==> config.mk <==
export PLATFORM = ihp-sg13g2
export DESIGN_NAME = stage_indicator_buzzer
export DESIGN_NICKNAME = d
export VERILOG_FILES = /design/src/rtl/stage_indicator_buzzer.sv
export SDC_FILE = /design/constraint.sdc
export NUM_CORES = 1
export LEC_CHECK = 0
export BUFFER_PORTS_ARGS = -buffer_cell sg13g2_buf_2
export CORE_AREA = 24 24 141 144
export CTS_CLUSTER_SIZE = 5
export DETAILED_ROUTE_END_ITERATION = 8
export DIE_AREA = 0 0 165 168
export MAX_ROUTING_LAYER = Metal4
export PLACE_DENSITY = 0.88
export REMOVE_ABC_BUFFERS = 1
export SLEW_MARGIN = 0
export SYNTH_ARGS = -nofsm -noshare
export SYNTH_HDL_FRONTEND = slang
export SYNTH_SLANG_ARGS = --single-unit
==> constraint.sdc <==
create_clock -name clk -period 1.6 [get_ports clk]
set_input_delay 0.32 -clock clk [delete_from_list [all_inputs] [get_ports clk]]
set_output_delay 0.32 -clock clk [all_outputs]
set_load 0.005 [all_outputs]
==> src/rtl/stage_indicator_buzzer.sv <==
// Washer front-panel controller: stage lights with a blinking active stage,
// run light, and a buzzer engine for key beeps and the finish beep sequence.
module stage_indicator_buzzer #(
  parameter int NUM_STAGES   = 3,
  parameter int NUM_KEYS     = 4,
  parameter int BEEP_TICKS   = 25_000_000,
  parameter int BLINK_TICKS  = 50_000_000,
  parameter int FINISH_BEEPS = 9,
  parameter int CNT_W        = 32,
  parameter int SW           = (NUM_STAGES > 1) ? $clog2(NUM_STAGES) : 1
) (
  input  logic                  clk,
  input  logic                  reset,
  input  logic                  power,
  input  logic [1:0]            run_state,
  input  logic [NUM_STAGES-1:0] stage_mask,
  input  logic [SW-1:0]         cur_stage,
  input  logic                  finish,
  input  logic [NUM_KEYS-1:0]   keys,
  output logic [NUM_STAGES-1:0] stage_light,
  output logic                  start_light,
  output logic                  buzzer,
  output logic                  done,
  output logic                  busy
);

  localparam int NBW = (FINISH_BEEPS > 1) ? $clog2(FINISH_BEEPS) : 1;
  localparam logic [CNT_W-1:0] BEEP_LAST  = CNT_W'(BEEP_TICKS - 1);
  localparam logic [CNT_W-1:0] BLINK_LAST = CNT_W'(BLINK_TICKS - 1);
  localparam logic [NBW-1:0]   NBEEP_LAST = NBW'(FINISH_BEEPS - 1);

  typedef enum logic [2:0] {
    S_IDLE,
    S_KEY_BEEP,
    S_FIN_ON,
    S_FIN_OFF,
    S_DONE
  } state_t;

  state_t                  state_q, state_d;
  logic [CNT_W-1:0]        bcnt_q, bcnt_d;
  logic [NBW-1:0]          nbeep_q, nbeep_d;
  logic [CNT_W-1:0]        blink_cnt_q, blink_cnt_d;
  logic                    blink_q, blink_d;
  logic [NUM_KEYS-1:0]     key_q;
  logic [NUM_STAGES-1:0]   stage_light_q, stage_light_d;
  logic                    start_light_q, start_light_d;
  logic                    buzzer_q, buzzer_d;
  logic                    done_q, done_d;
  logic [NUM_STAGES-1:0]   stage_sel;
  logic                    any_rise;
  logic                    running;

  // One-hot select of the executing stage; stays all-zero when cur_stage is out of range.
  for (genvar gi = 0; gi < NUM_STAGES; gi++) begin : g_sel
    assign stage_sel[gi] = (cur_stage == SW'(gi));
  end

  assign any_rise = |(keys & ~key_q);
  assign running  = (run_state == 2'b01);

  always_comb begin
    blink_cnt_d = blink_cnt_q + 1'b1;
    blink_d     = blink_q;
    if (blink_cnt_q == BLINK_LAST) begin
      blink_cnt_d = '0;
      blink_d     = ~blink_q;
    end
  end

  always_comb begin
    stage_light_d = stage_mask;
    if (running) begin
      if (finish) stage_light_d = '1;
      else        stage_light_d = (stage_mask & ~stage_sel) | (stage_sel & {NUM_STAGES{blink_q}});
    end
  end

  always_comb begin
    state_d = state_q;
    bcnt_d  = bcnt_q;
    nbeep_d = nbeep_q;
    case (state_q)
      S_IDLE: begin
        if (any_rise) begin
          state_d = S_KEY_BEEP;
          bcnt_d  = '0;
        end else if (finish) begin
          state_d = S_FIN_ON;
          bcnt_d  = '0;
          nbeep_d = '0;
        end
      end
      S_KEY_BEEP: begin
        if (bcnt_q == BEEP_LAST) begin
          state_d = S_IDLE;
          bcnt_d  = '0;
        end else begin
          bcnt_d = bcnt_q + 1'b1;
        end
      end
      S_FIN_ON: begin
        if (!finish) begin
          state_d = S_IDLE;
          bcnt_d  = '0;
        end else if (bcnt_q == BEEP_LAST) begin
          bcnt_d  = '0;
          state_d = (nbeep_q == NBEEP_LAST) ? S_DONE : S_FIN_OFF;
        end else begin
          bcnt_d = bcnt_q + 1'b1;
        end
      end
      S_FIN_OFF: begin
        if (!finish) begin
          state_d = S_IDLE;
          bcnt_d  = '0;
        end else if (bcnt_q == BEEP_LAST) begin
          state_d = S_FIN_ON;
          bcnt_d  = '0;
          nbeep_d = nbeep_q + 1'b1;
        end else begin
          bcnt_d = bcnt_q + 1'b1;
        end
      end
      S_DONE: begin
        if (!finish) state_d = S_IDLE;
      end
      default: state_d = S_IDLE;
    endcase
  end

  // Outputs follow the next state so buzzer/done/start_light change on the same edge.
  always_comb begin
    buzzer_d      = (state_d == S_KEY_BEEP) || (state_d == S_FIN_ON);
    done_d        = (state_d == S_DONE);
    start_light_d = running && !done_d;
  end

  always_ff @(posedge clk) begin
    if (reset || !power) begin
      state_q       <= S_IDLE;
      bcnt_q        <= '0;
      nbeep_q       <= '0;
      blink_cnt_q   <= '0;
      blink_q       <= 1'b0;
      key_q         <= '0;
      stage_light_q <= '0;
      start_light_q <= 1'b0;
      buzzer_q      <= 1'b0;
      done_q        <= 1'b0;
    end else begin
      state_q       <= state_d;
      bcnt_q        <= bcnt_d;
      nbeep_q       <= nbeep_d;
      blink_cnt_q   <= blink_cnt_d;
      blink_q       <= blink_d;
      key_q         <= keys;
      stage_light_q <= stage_light_d;
      start_light_q <= start_light_d;
      buzzer_q      <= buzzer_d;
      done_q        <= done_d;
    end
  end

  assign stage_light = stage_light_q;
  assign start_light = start_light_q;
  assign buzzer      = buzzer_q;
  assign done        = done_q;
  assign busy        = (state_q != S_IDLE);

endmodule

======== Word level (Yosys, flattened, before mapping) ========
Cells that the tools add are included.
W data, S select, Z words.
storage, ports and cells
  word-level logic and storage cells ...... 75
  bits in latches ......................... 0
  output and inout port bits .............. 7
  bits in read-only memories .............. 0
  RAM bits ................................ 0
  flip-flop bits (word level) ............. 82
  memories ................................ 0
operators by class
  multipliers ............................. 0
  add/sub/neg operators ................... 3
  multiplexer cells ....................... 22
  $lt $le $gt $ge ......................... 0
  equality and inequality tests ........... 18
  div/mod/pow operators ................... 0
  reductions and logical operators ........ 15
  bitwise operators ....................... 7
  shift-type cells ........................ 0
operator list
  kind                     count
  $mux W32                 4
  $pmux W32 S3             1
  $add A32 B1 Y32 const B  2
  $mux W3                  11
  $eq A32 B25 Y1 const B   1
  $eq A32 B26 Y1 const B   1
  $mux W4                  4
  $pmux W3 S5              1
  $eq A3 B2 Y1 const B     3
  $ne A2 B2 Y1 const B     4
  $pmux W4 S2              1
  $and A3 B3 Y3            2
  $eq A3 B1 Y1 const B     2
  $eq A3 B3 Y1 const B     2
  $reduce_bool A3 Y1       2
  $reduce_and A5 Y1        1
  $add A4 B1 Y4 const B    1
  $and A4 B4 Y4            1
  $eq A2 B1 Y1 const B     2
  $eq A4 B4 Y1 const B     1
  $not A4 Y4               1
  $reduce_or A2 Y1         2
  $reduce_or A4 Y1         1
  $logic_not A3 Y1         1
  11 further kinds         13

======== Depth between registers and ports, before layout ========
Gate-level depths: netlist of run 1.
  depth in word-level cells ............... 8
  mapped depth ............................ 11

======== Worst setup path after synthesis of run 1 ========
No wires, ideal clock.
  path type ............................... input to register
  from .................................... input keys[2]
  to ...................................... register bcnt_q[4]
  arrival time ............................ 1.209 ns
  library setup time ...................... 0.121 ns
  slack ................................... 0.270 ns
  path buffers ............................ 4
  stages on the path ...................... 10
  path through ............................ nand2b_1 -> nand4_1 -> nor3_2 -> buf_8 -> or2_1 -> buf_2 -> o21ai_1 -> buf_4 -> buf_4 -> nor2_1
between the ends
  longest elaborated chain between the ends .. 4
  elaborated cells on any way between the ends .. 6
ends and longest elaborated chain
  element                                            line  source
  from (decl)                                        19    input logic [NUM_KEYS-1:0] keys,
  $and A4 B4 Y4 *                                    59    assign any_rise = |(keys & ~key_q);
  $reduce_or A4 Y1 *                                 59
  $mux W32 or $ne A3 B3 Y1 (tied branches)           -
  $pmux W32 S3 or $reduce_and A2 Y1 (tied branches)  -
  to (signal assigned)                               153   bcnt_q <= bcnt_d;
  to (decl)                                          41    logic [CNT_W-1:0] bcnt_q, bcnt_d;
Mark *: on every way between the ends. The rest lies on a longest branch, timed or not.
A chain may end at the register's enable or synchronous reset.

======== Worst setup path after layout of run 1 ========
  from .................................... register bcnt_q[6]
  to ...................................... register bcnt_q[19]
between the ends
  longest elaborated chain between the ends .. 4
  elaborated cells on any way between the ends .. 5
ends and longest elaborated chain
  element                                            line          source
  $add A32 B1 Y32 or $eq A32 B25 Y1 (tied branches)  -
  $mux W32 *                                         95, 106, 117
  $mux W32                                           114           if (!finish) begin
  $pmux W32 S3 *                                     83            case (state_q)
Marked as above.

==> results of run 1 <==
[metrics by stage]
step                util, %  setup WS [ns]  cells  setup TNS (ns)
floorplan                 -        -0.5115    530          -13.55
global placement      63.99        0.08503    580               0
detailed placement    63.99        0.02677    580               0
CTS                   67.45        0.03921    612               0
global route          67.60       0.005141    612               0
finish                67.60         0.1325    612               0
[sequential cells by signal, indices dropped and copies added, names as in the netlist]
signal       cells
bcnt_q          32
blink_q          1
state_q          3
start_light      1
nbeep_q          4
buzzer           1
blink_cnt_q     32
key_q            4
stage_light      3
[final cells by class]
| cell class | count | area, um2 |
|---|---|---|
| Clock inverter | 15 | 81.65 |
| Fill cell | 640 | 4429 |
| Timing Repair Buffer | 50 | 408.2 |
| Sequential cell | 81 | 3968 |
| Multi-Input combinational cell | 353 | 3720 |
| Inverter | 15 | 81.65 |
| Tie cell | 81 | 587.9 |
| Clock buffer | 17 | 391.9 |
[power by group]
group / switching, mW / internal (mW) / total (mW)
registers: 0.00515 / 2.75 / 2.76
logic: 0.0787 / 0.0385 / 0.117
clock network: 0.556 / 0.782 / 1.34
[final timing paths]
kind / startpoint / to / cells past startpoint
hold / removal: keys[3] / key_q[3] / 2
setup / recovery: bcnt_q[6] / bcnt_q[19] / 6
hold reg to reg: blink_cnt_q[0] / blink_cnt_q[0] / 1
setup reg to reg: bcnt_q[6] / bcnt_q[19] / 6
[cells by family (layout without fill, tap and decap cells)]
logic type | Yosys count | after routing | share of synthesized area (%)
buffers and inverters | 48 | 97 | 5.261
and+or+nand+nor | 251 | 251 | 29.93
muxes | 2 | 2 | 0.4477
other | 1 | 81 | 0.08955
xor gates and xnor gates | 58 | 58 | 10.39
DFF | 81 | 81 | 48.96
AOI/OAI and AO/OA | 42 | 42 | 4.924
[critical path: cells and delay by family, from the launching register on]
family / cells / cell delay (ns)
and+or+nand+nor: 5 / 0.96
DFF: 1 / 0.24
xor gates and xnor gates: 1 / 0.14
[per-layer routing]
metal	up-vias	GRT usage [%]	wire, um
Metal5	-	-	0
Metal4	0	0.1928	551
Metal3	99	8.883	4687
Metal2	1542	18.72	7505
Metal1	1869	-	-
[Yosys cell counts (3+ instances only)]
| cell type | count |
|---|---|
| sg13g2_a21oi_1 | 18 |
| sg13g2_a22oi_1 | 3 |
| sg13g2_and2_1 | 18 |
| sg13g2_and3_1 | 10 |
| sg13g2_and4_1 | 5 |
| sg13g2_buf_1 | 14 |
| sg13g2_buf_2 | 11 |
| sg13g2_buf_4 | 5 |
| sg13g2_buf_8 | 3 |
| sg13g2_dfrbpq_1 | 81 |
| sg13g2_inv_1 | 15 |
| sg13g2_nand2_1 | 26 |
| sg13g2_nand2b_1 | 17 |
| sg13g2_nand3_1 | 25 |
| sg13g2_nand4_1 | 21 |
| sg13g2_nor2_1 | 66 |
| sg13g2_nor2b_1 | 13 |
| sg13g2_nor3_1 | 11 |
| sg13g2_nor4_1 | 17 |
| sg13g2_nor4_2 | 13 |
| sg13g2_o21ai_1 | 18 |
| sg13g2_or2_1 | 5 |
| sg13g2_xnor2_1 | 35 |
| sg13g2_xor2_1 | 23 |
[cells in the final DEF, fill, tap and decap left out]
cell             netlist  routed
sg13g2_nor3_2          1       2
sg13g2_xor2_1         23      23
sg13g2_and2_1         18      18
sg13g2_and4_2          0       2
sg13g2_nor4_2         13      13
sg13g2_and4_1          5       3
sg13g2_nor2_1         66      66
sg13g2_dfrbpq_1       81      81
sg13g2_and3_1         10      10
sg13g2_nand2_2         1       1
sg13g2_a21o_1          2       2
sg13g2_nor3_1         11      10
sg13g2_nand2b_1       17      16
sg13g2_nand2_1        26      26
sg13g2_or4_1           1       1
sg13g2_or2_1           5       5
sg13g2_xnor2_1        35      35
sg13g2_nand3b_1        1       1
sg13g2_buf_1          14      25
sg13g2_nor2b_1        13      13
sg13g2_buf_8           3      16
sg13g2_inv_1          15      30
sg13g2_o21ai_1        18      18
sg13g2_buf_2          11      25
sg13g2_a22oi_1         3       3
sg13g2_tiehi           1      81
sg13g2_buf_4           5       1
sg13g2_nand4_1        21      21
sg13g2_nor4_1         17      17
sg13g2_nand2b_2        0       1
sg13g2_a21oi_1        18      18
sg13g2_a21oi_2         1       1
sg13g2_nand3_1        25      25
sg13g2_mux2_1          2       2
==> summary.md, run 1 <==
| Metric | Value |
|---|---|
| Pins over their fanout limit | `1` |
| Clock-pin slew on the worst setup and hold paths | `0.04 ns` |
| Via count of the routed design | `3510` |
| P&R area growth vs syn | `13.99%` |
| Number of vias per cell | `5.735` |
| Count of unique library cells instantiated by Yosys | `32` |
| Area share of the leading cell type in the synthesized netlist | `approximately half` |
| Leakage power | `about 320 nW` |
| H-tree depth | `4` |
| Max Transition Viols Final | `0` |
| Power per unit of standard cell area | `456.1 nW/um2` |
| Worst Hold Slack | `0.1375 ns` |
| Status | `finished, violations left` |
| Post-CTS Setup Repair Bufs | `0` |
| Initial antenna violation count | `0` |
| HPWL after detailed placement | `~10000 um` |
| Floorplan core area | `around 14000 um2` |
| DRC Markers | `0` |
| Clock latency on the worst-skew pair | `0.34 ns` |
| Slew at the pin closest to its max-slew limit | `0.3062 ns` |
| Routability Congestion | `0.5408` |
| Pin count of the biggest net entering global routing | `17` |
| Floorplan die width | `165 um` |
| Number of synthesized register bits | `81` |
| First-pass detailed-route iteration total | `4` |
| Required @ worst endpoint | `1.82 ns` |
| Clock Skews | `0.007255 ns` |
| Post-synthesis cell count | `483` |
| Slowest stage cell on the critical path | `sg13g2_nand4_1` |
| Net count reported at finish | `614` |
| Critical setup path kind | `reg -> reg` |
| Total length of routed wires | `12740 um` |
| Min-Delay Path Class | `in -> reg` |
| Post-route antenna net violation count | `0` |
| Crit Path Max Fanout | `6` |
| Syn Std Cell Area | `8105 um2` |
| Primary flip-flop cell chosen by synthesis mapping | `sg13g2_dfrbpq_1` |
| I/O pin cnt | `22` |
| Global router's overall resource usage | `9.235%` |
| Longest Clk Path Bufs | `2` |
| Overflow after GRT | `0` |
| Worst R2R Setup Slack | `approximately 0.13 ns` |
| Total of endpoints with negative setup slack in the final report | `0` |
| Dominant cell type by area after synthesis | `sg13g2_dfrbpq_1` |
| Final design area excluding fillers | `about 9000 um2` |
| Kind of launch point of the worst setup path | `flip-flop` |
| Category of the worst setup path capture point | `flip-flop` |
| Initial drt markers | `~190` |
| Area of the die | `27720 um2` |
| Fraction of final layout cells sized beyond drive strength 1 | `10.13%` |
| Number of buffers created by CTS | `17` |
| Placed Instance Area | `8745 um2` |
| Quantity of hold-fixing buffers added after cts | `0` |
| Violated checks | `fanout limit` |
| Row count | `31` |
| Synth top area cells | `sg13g2_dfrbpq_1 (49%), sg13g2_xnor2_1 (6.3%), sg13g2_nor2_1 (5.9%)` |
| Series of cell instances along the critical path | `nand4_1 > nor3_1 > nand4_1 > nor4_1 > xnor2_1 > nor2_1` |
| CTS resizes | `0` |
| Relative slew slack | `87.79%` |
| Well-tap cell count | `0` |
| Yosys warning count | `1` |
| PortBufs | `21` |
| Die Ht | `roughly 170 um` |
| Starting Density | `59.30%` |
| Max_cap viols | `0` |
| RSZ-0062 raised after global routing | `no` |
| Proportion of synthesized chip area in sequential cells | `between 40 and 50%` |
| Number of global-route vias before repair | `3603` |
| Peak supply drop | `0.004633 V` |
| Dominant cell type by count on the critical path | `sg13g2_nand4_1` |
| Number of clock sinks | `81` |
| Overall power | `4.214 mW` |
| Largest incremental delay on the critical path | `0.28 ns` |
| Average routed wire per standard cell | `20.82 um` |
| Arrival time reported for the critical path endpoint | `roughly 1.7 ns` |
| Upper clock frequency limit | `681.4 MHz` |
| Diode count | `0` |
| Root buffer cell | `sg13g2_buf_4` |
| Final worst path period share | `between 90% and 100%` |
| Per-instance average area after synthesis | `16.78 um2` |
| Time the final worst path needs with I/O delays and setup | `roughly 1.5 ns` |
| Hold Vio Cnt, Final | `0` |
| TritonCTS clock tree | `done` |
| Global-route wire length before repair | `21880 um` |
Power figures use the tool's default switching activity.
==> run 2: changes to the inputs <==
--- a/config.mk
+++ b/config.mk
@@ -5,13 +5,14 @@
 export SDC_FILE = /design/constraint.sdc
 export NUM_CORES = 1
 export LEC_CHECK = 0
+export ABC_AREA = 1
 export BUFFER_PORTS_ARGS = -buffer_cell sg13g2_buf_2
-export CORE_AREA = 24 24 141 144
+export CORE_AREA = 24 24 136 139
 export CTS_CLUSTER_SIZE = 5
 export DETAILED_ROUTE_END_ITERATION = 8
-export DIE_AREA = 0 0 165 168
+export DIE_AREA = 0 0 160 163
 export MAX_ROUTING_LAYER = Metal4
-export PLACE_DENSITY = 0.88
+export PLACE_DENSITY = 0.87
 export REMOVE_ABC_BUFFERS = 1
 export SLEW_MARGIN = 0
 export SYNTH_ARGS = -nofsm -noshare
==> run 2 against run 1 <==
The run ends with fanout limit, setup timing unresolved. First-iteration DRC count rose to 2.8 times the previous value. Worst setup slack lost 0.59 ns. Global-route usage grew 2.1 points. Routed wire length up 55%. Cell count up 24%. Utilization rose by 14 points. Non-clock buffer count is 100 higher. Highest routed layer unchanged.
==> summary.md, run 2 <==
| Metric | Value |
|---|---|
| P&R area growth vs syn | `36.48%` |
| Register area | `3977 um2` |
| Upper clock frequency limit | `485.9 MHz` |
| Most common cell after layout, fill and taps aside | `sg13g2_buf_1` |
| Worst Hold Path Cells | `3` |
| PortBufs | `21` |
| Proportion of synthesized chip area in sequential cells | `54.12%` |
| Multi-input logic area | `3221 um2` |
| Row count | `29` |
| Hold Vio Cnt, Final | `0` |
| First-pass detailed-route iteration total | `5` |
| Number of clock sinks | `81` |
| RSZ-0062 raised after global routing | `yes` |
| Switching Share | `16.52%` |
| Primary flip-flop cell chosen by synthesis mapping | `sg13g2_dfrbpq_1` |
| Min-Delay Path Class | `in -> reg` |
| Placed Instance Area | `8651 um2` |
| Power dissipated by switching net loads | `~0.71 mW` |
| Clock latency on the worst-skew pair | `0.34 ns` |
| Path depth of the worst reg2reg path | `15` |
| Time the final worst path needs with I/O delays and setup | `~2 ns` |
| Metal2 routed wirelength after detailed routing | `around 9400 um` |
| Count of fill cells added during filler insertion | `360` |
| HPWL after detailed placement | `approximately 9600 um` |
| Arrival time reported for the critical path endpoint | `2.27 ns` |
| Critical R2R Launch | `blink_cnt_q[3]` |
| Clock share of power | `between 30% and 40%` |
| Violated checks | `fanout limit, setup timing` |
| Required @ worst endpoint | `1.81 ns` |
| Start point of the worst hold path | `stage_mask[1]` |
| Status | `finished, violations left` |
| Kind of launch point of the worst setup path | `flip-flop` |
| Fraction of final layout cells sized beyond drive strength 1 | `21.48%` |
| Average routed wire per standard cell | `26.00 um` |
| Slew at the pin closest to its max-slew limit | `0.3262 ns` |
| Overflow after GRT | `0` |
| Largest regs | `bcnt_q (32), blink_cnt_q (32)` |
| Int Power | `3.580 mW` |
| Dominant cell type by count on the critical path | `sg13g2_nor3_2` |
| Post-route antenna net violation count | `0` |
| Worst hold endpoint | `stage_light[1]` |
| Pin count of the biggest net entering global routing | `17` |
| Critical setup path kind | `reg -> reg` |
| Category of the worst setup path capture point | `flip-flop` |
| Total of endpoints with negative setup slack in the final report | `between 40 and 50` |
| Power per unit of standard cell area | `428.6 nW/um2` |
| Area of the die | `between 20000 and 30000 um2` |
| Worst Hold Slack | `0.1790 ns` |
| Root buffer cell | `sg13g2_buf_4` |
| Sum of negative setup slack | `-9.950 ns` |
| Longest Clk Path Bufs | `2` |
| Clock Skews | `between 0.005 and 0.006 ns` |
| Detail Route Metal4 WL | `3085 um` |
| Total length of routed wires | `approximately 20000 um` |
| Post-synthesis cell count | `503` |
| Die Ht | `163 um` |
| Diode count | `0` |
| Number of vias per cell | `6.274` |
| Per-instance average area after synthesis | `14.58 um2` |
| Top Layer Used | `Metal4` |
| Metal3 Routed Length | `7262 um` |
| Quantity of hold-fixing buffers added after cts | `0` |
| Global-route wire length before repair | `24770 um` |
| Routability Congestion | `0.6561` |
| Max Transition Viols Final | `0` |
| Top cells by instance count after synthesis | `sg13g2_nor2_1 (91), sg13g2_inv_1 (88), sg13g2_dfrbpq_1 (81)` |
| Pins over their fanout limit | `1` |
| Well-tap cell count | `0` |
| Floorplan die width | `~160 um` |
| Series of cell instances along the critical path | `inv_1 > nor3_2 > nand4_1 > nor3_2 > nand3_1 > nor3_2 > nand2_2 > nor2_2 > nand4_1 > buf_2 > nor2_2 > nand2_2 > nor3_2 > nand2_2 > a21oi_2` |
| Final worst path period share | `128.6%` |
| Min setup slack post-route | `-0.4581 ns` |
| Syn Std Cell Area | `7332 um2` |
| Leakage power | `222.2 nW` |
| Global router's overall resource usage | `11.32%` |
| Worst R2R Setup Slack | `-0.46 ns` |
| Net count reported at finish | `761` |
| Slowest stage cell on the critical path | `sg13g2_nand4_1` |
| Crit Path Max Fanout | `3` |
| Peak supply drop | `0.006624 V` |
| Number of buffers created by CTS | `17` |
| Dominant cell type by area after synthesis | `sg13g2_dfrbpq_1` |
| Clock-pin slew on the worst setup and hold paths | `about 0.04 ns` |
| Max_cap viols | `0` |
| Number of synthesized register bits | `81` |
| Starting Density | `59.80%` |
| Largest incremental delay on the critical path | `0.25 ns` |
| H-tree depth | `4` |
| Portion of total power attributed to sequential cells | `64.4%` |
| Initial antenna violation count | `0` |
| Area share of the leading cell type in the synthesized netlist | `54.12%` |
| Final design area excluding fillers | `10010 um2` |
| Relative slew slack | `86.99%` |
| TritonCTS clock tree | `done` |
| Count of unique library cells instantiated by Yosys | `23` |
| I/O pin cnt | `22` |
| Leading cell types in the layout, fill and taps excluded | `sg13g2_buf_1 (103), sg13g2_inv_1 (91), sg13g2_tiehi (81)` |
| Yosys warning count | `1` |
| Floorplan core area | `12260 um2` |
| Number of global-route vias before repair | `4072` |
| Most numerous cell in the Yosys netlist | `sg13g2_nor2_1` |
| Initial drt markers | `around 550` |
| Relative contribution of combinational cells to total power | `3.5%` |
| Overall power | `4.289 mW` |
| End of the worst register-to-register path | `blink_cnt_q[29]` |
| DRC Markers | `0` |
| Synth top area cells | `sg13g2_dfrbpq_1 (54%), sg13g2_nor2_1 (9.0%), sg13g2_nor3_1 (8.7%)` |
| Via count of the routed design | `4762` |
-- run 2: per-stage QoR --
| step | worst slack (ns) | utilization (%) | std cells |
|---|---|---|---|
| after floorplan | -0.2772 | - | 577 |
| after global placement | -0.1358 | 70.56 | 679 |
| after detailed placement | -0.2197 | 70.56 | 679 |
| after CTS | -0.1888 | 78.42 | 753 |
| after global routing | -0.5753 | 81.62 | 759 |
| final | -0.4581 | 81.62 | 759 |
-- run 2: routing by layer --
metal / track usage [%] / up-vias
Metal5: - / -
Metal4: 0.7341 / 0
Metal3: 11.17 / 452
Metal2: 22.09 / 2188
Metal1: - / 2122
-- run 2: layout make-up --
type,instances,share of cell area (%)
Timing Repair Buffer,150,12.42
Clock inverter,15,0.8160
Clock buffer,17,3.917
Multi-Input combinational cell,327,32.19
Tie cell,81,5.875
Inverter,88,5.041
Sequential cell,81,39.75
-- run 2: how the worst max path moves through the flow --
stage / startpoint / end / cells past startpoint
after floorplan: keys[1] / bcnt_q[28] / 16
after global placement: keys[3] / bcnt_q[29] / 13
after detailed placement: keys[3] / bcnt_q[29] / 13
after CTS: blink_cnt_q[1] / blink_cnt_q[29] / 15
after global routing: blink_cnt_q[1] / blink_cnt_q[28] / 15
final: blink_cnt_q[3] / blink_cnt_q[29] / 15
-- run 2: worst max-delay path: cells and delay by family (launching register included) --
family,cells,cell delay (ns)
AO/OA/AOI/OAI,1,0.07
buffers and inverters,2,0.17
flip-flops,1,0.20
AND/OR/NAND/NOR,12,1.48
-- run 2: what timing repair did --
item / in CTS / in global routing
setup buffers: 45 / 26
gates resized for setup: 35 / 84
setup endpoints to repair: 25 / 68
pin swaps: 10 / 37
-- run 2: power by group through the flow --
stage | Clock [mW] | Sequential, mW | Combinational, mW
2_1_floorplan | 0 | 2.79 | 0.0663
3_3_place_gp | 0 | 2.79 | 0.111
3_5_place_dp | 0 | 2.79 | 0.114
4_1_cts | 1.35 | 2.76 | 0.116
5_1_grt | 1.47 | 2.76 | 0.164
6_report | 1.38 | 2.76 | 0.151
-- run 2: cells by family (layout without fill, tap and decap cells) --
kind of cell	Yosys count	after routing	synth area share [%]
AO/OA/AOI/OAI	45	45	5.790
XOR/XNOR	1	1	0.1980
buffers and inverters	94	270	7.127
flip-flops	81	81	54.12
other	1	81	0.09899
AND/OR/NAND/NOR	281	281	32.67
==> run 3: changes to the inputs <==
--- a/config.mk
+++ b/config.mk
@@ -7,12 +7,13 @@
 export LEC_CHECK = 0
 export ABC_AREA = 1
 export BUFFER_PORTS_ARGS = -buffer_cell sg13g2_buf_2
-export CORE_AREA = 24 24 136 139
+export CAP_MARGIN = 20
+export CORE_AREA = 24 24 142 145
 export CTS_CLUSTER_SIZE = 5
 export DETAILED_ROUTE_END_ITERATION = 8
-export DIE_AREA = 0 0 160 163
+export DIE_AREA = 0 0 166 169
 export MAX_ROUTING_LAYER = Metal4
-export PLACE_DENSITY = 0.87
+export PLACE_DENSITY = 0.83
 export REMOVE_ABC_BUFFERS = 1
 export SLEW_MARGIN = 0
 export SYNTH_ARGS = -nofsm -noshare
==> constraint.sdc (replaced) <==
create_clock -name clk -period 1.8 [get_ports clk]
set_input_delay 0.36 -clock clk [delete_from_list [all_inputs] [get_ports clk]]
set_output_delay 0.36 -clock clk [all_outputs]
set_load 0.005 [all_outputs]
==> run 3 against run 2 <==
The run still ends with fanout limit, setup timing unresolved. Sequential power down 11%. Sequential cell count unchanged. Via count down 21%. Non-clock buffer count down 72. Worst hold slack better by 0.016 ns. Utilization down 15 points. Highest routed layer unchanged. Total power down 13%. Die area up 7.6%. Largest cell class unchanged. Cell area down 8.2%.
==> summary.md, run 3 (synthesis gave the netlist of run 2 again) <==
| Metric | Value |
|---|---|
| Worst Hold Slack | `0.1947 ns` |
| P&R area growth vs syn | `25.24%` |
| Power per unit of standard cell area | `406.5 nW/um2` |
| Most common cell after layout, fill and taps aside | `sg13g2_inv_1` |
| Global router's overall resource usage | `8.403%` |
| Max Transition Viols Final | `0` |
| Clock-pin slew on the worst setup and hold paths | `about 0.030 ns` |
| Required @ worst endpoint | `2.01 ns` |
| Worst slack at placement | `-0.05537 ns` |
| Violated checks | `fanout limit, setup timing` |
| Sum of negative setup slack | `-0.1003 ns` |
| I/O pin cnt | `22` |
| Peak supply drop | `around 0.0058 V` |
| Longest Clk Path Bufs | `2` |
| Pin count of the biggest net entering global routing | `17` |
| Starting Density | `53.21%` |
| Floorplan die width | `166 um` |
| Pins over their fanout limit | `1` |
| Number of global-route vias before repair | `3592` |
| Slew at the pin closest to its max-slew limit | `roughly 0.32 ns` |
| Upper clock frequency limit | `roughly 540 MHz` |
| Area of the die | `between 20000 and 30000 um2` |
| Count of fill cells added during filler insertion | `671` |
| Relative contribution of combinational cells to total power | `around 2.8%` |
| Relative slew slack | `87.34%` |
| Overflow after GRT | `0` |
| Leakage power | `roughly 330 nW` |
| Diode count | `0` |
| Initial drt markers | `250` |
| Clock Skews | `between 0.006 and 0.007 ns` |
| Clock latency on the worst-skew pair | `0.33 ns` |
| Category of the worst setup path capture point | `flip-flop` |
| Well-tap cell count | `0` |
| Number of buffers created by CTS | `17` |
| Metal4 usage | `less than 1%` |
| Die Ht | `169 um` |
| Root buffer cell | `sg13g2_buf_4` |
| Overall power | `3.733 mW` |
| Final worst path period share | `102.9%` |
| TritonCTS clock tree | `done` |
| Time the final worst path needs with I/O delays and setup | `1.851 ns` |
| Quantity of hold-fixing buffers added after cts | `0` |
| Largest regs | `bcnt_q (32), blink_cnt_q (32)` |
| Power dissipated by switching net loads | `0.5565 mW` |
| Total of endpoints with negative setup slack in the final report | `3` |
| Min setup slack post-route | `-0.05146 ns` |
| Via count of the routed design | `3751` |
| Critical setup path kind | `reg -> reg` |
| Global-route wire length before repair | `20430 um` |
| H-tree depth | `4` |
| Final design area excluding fillers | `9183 um2` |
| Placed Instance Area | `8292 um2` |
| Routability Congestion | `0.6502` |
| PortBufs | `21` |
| Post-route antenna net violation count | `0` |
| Leading cell types in the layout, fill and taps excluded | `sg13g2_inv_1 (99), sg13g2_tiehi (81), sg13g2_nor2_1 (79)` |
| Number of clock sinks | `81` |
| Max_cap viols | `0` |
| Net count reported at finish | `689` |
| Int Power | `3.176 mW` |
| Status | `finished, violations left` |
| Global routing usage on Metal2 | `15.83%` |
| HPWL after detailed placement | `approximately 9200 um` |
| Worst R2R Setup Slack | `-0.05 ns` |
| Initial antenna violation count | `0` |
| Busiest layer in global routing | `Metal2` |
| DRC Markers | `0` |
| Floorplan core area | `13780 um2` |
| Switching Share | `14.91%` |
| Arrival time reported for the critical path endpoint | `~2.1 ns` |
| Row count | `31` |
| Crit Path Max Fanout | `3` |
| Total length of routed wires | `approximately 13000 um` |
| Hold Vio Cnt, Final | `0` |
| First-pass detailed-route iteration total | `5` |
| Portion of total power attributed to sequential cells | `65.8%` |
| Global-route track usage on Metal3 | `about 9%` |
| Kind of launch point of the worst setup path | `flip-flop` |
| Min-Delay Path Class | `in -> reg` |
| Fraction of final layout cells sized beyond drive strength 1 | `15.14%` |
| Number of vias per cell | `5.460` |
| RSZ-0062 raised after global routing | `yes` |
| Average routed wire per standard cell | `~19 um` |
| Clock share of power | `about a third` |
[run 3: critical path, stage by stage, from the launching register on]
cell and delay [ns]:
sg13g2_dfrbpq_2 0.19, sg13g2_nand2_2 0.06, sg13g2_nor3_2 0.09, sg13g2_nand4_1 0.15
sg13g2_nor3_2 0.11, sg13g2_nand3_1 0.13, sg13g2_nor3_2 0.12, sg13g2_buf_1 0.10
sg13g2_buf_2 0.08, sg13g2_nand3_1 0.09, sg13g2_nor3_2 0.09, sg13g2_nand4_1 0.19
sg13g2_nor3_2 0.13, sg13g2_nand2_1 0.08, sg13g2_nand2_1 0.06, sg13g2_a21oi_1 0.06
[run 3: power by group through the flow]
| stage | clock (mW) | sequential (mW) | combinational, mW |
|---|---|---|---|
| floorplan | 0 | 2.48 | 0.0589 |
| global placement | 0 | 2.48 | 0.0934 |
| detailed placement | 0 | 2.48 | 0.0970 |
| CTS | 1.20 | 2.45 | 0.0992 |
| global route | 1.28 | 2.45 | 0.121 |
| finish | 1.17 | 2.45 | 0.105 |
[run 3: area by class of cell]
class / count / area, um2 / area share (%)
Multi-Input combinational cell: 327 / 3028 / 32.98
Inverter: 88 / 486.3 / 5.295
Timing Repair Buffer: 78 / 631.4 / 6.876
Clock inverter: 15 / 81.65 / 0.8892
Clock buffer: 17 / 391.9 / 4.268
Tie cell: 81 / 587.9 / 6.402
Sequential cell: 81 / 3975 / 43.29
[run 3: final timing paths]
kind                                     start         endpoint  cells after the start
worst max-delay path            blink_cnt_q[1]  blink_cnt_q[31]                     15
worst min register to register  blink_cnt_q[0]   blink_cnt_q[0]                      1
worst min-delay path                   keys[2]         key_q[2]                      3
worst max register to register  blink_cnt_q[1]  blink_cnt_q[31]                     15
[run 3: repair_timing]
action,4_1_cts,5_1_grt
setup endpoints to repair,6,38
resized for setup,2,51
setup buffers,1,27
pin swaps,0,17
[run 3: per-layer routing]
| layer | wire length, um | part of all wire, % |
|---|---|---|
| Metal2 | 6900 | 54 |
| Metal4 | 951 | 7.4 |
| Metal5 | 0 | 0 |
| Metal3 | 5043 | 39 |
[run 3: metrics by stage]
stage	cells	util (%)
finish	687	66.64
detailed placement	630	60.17
floorplan	577	-
global placement	630	60.17
CTS	663	63.75
global route	687	66.64
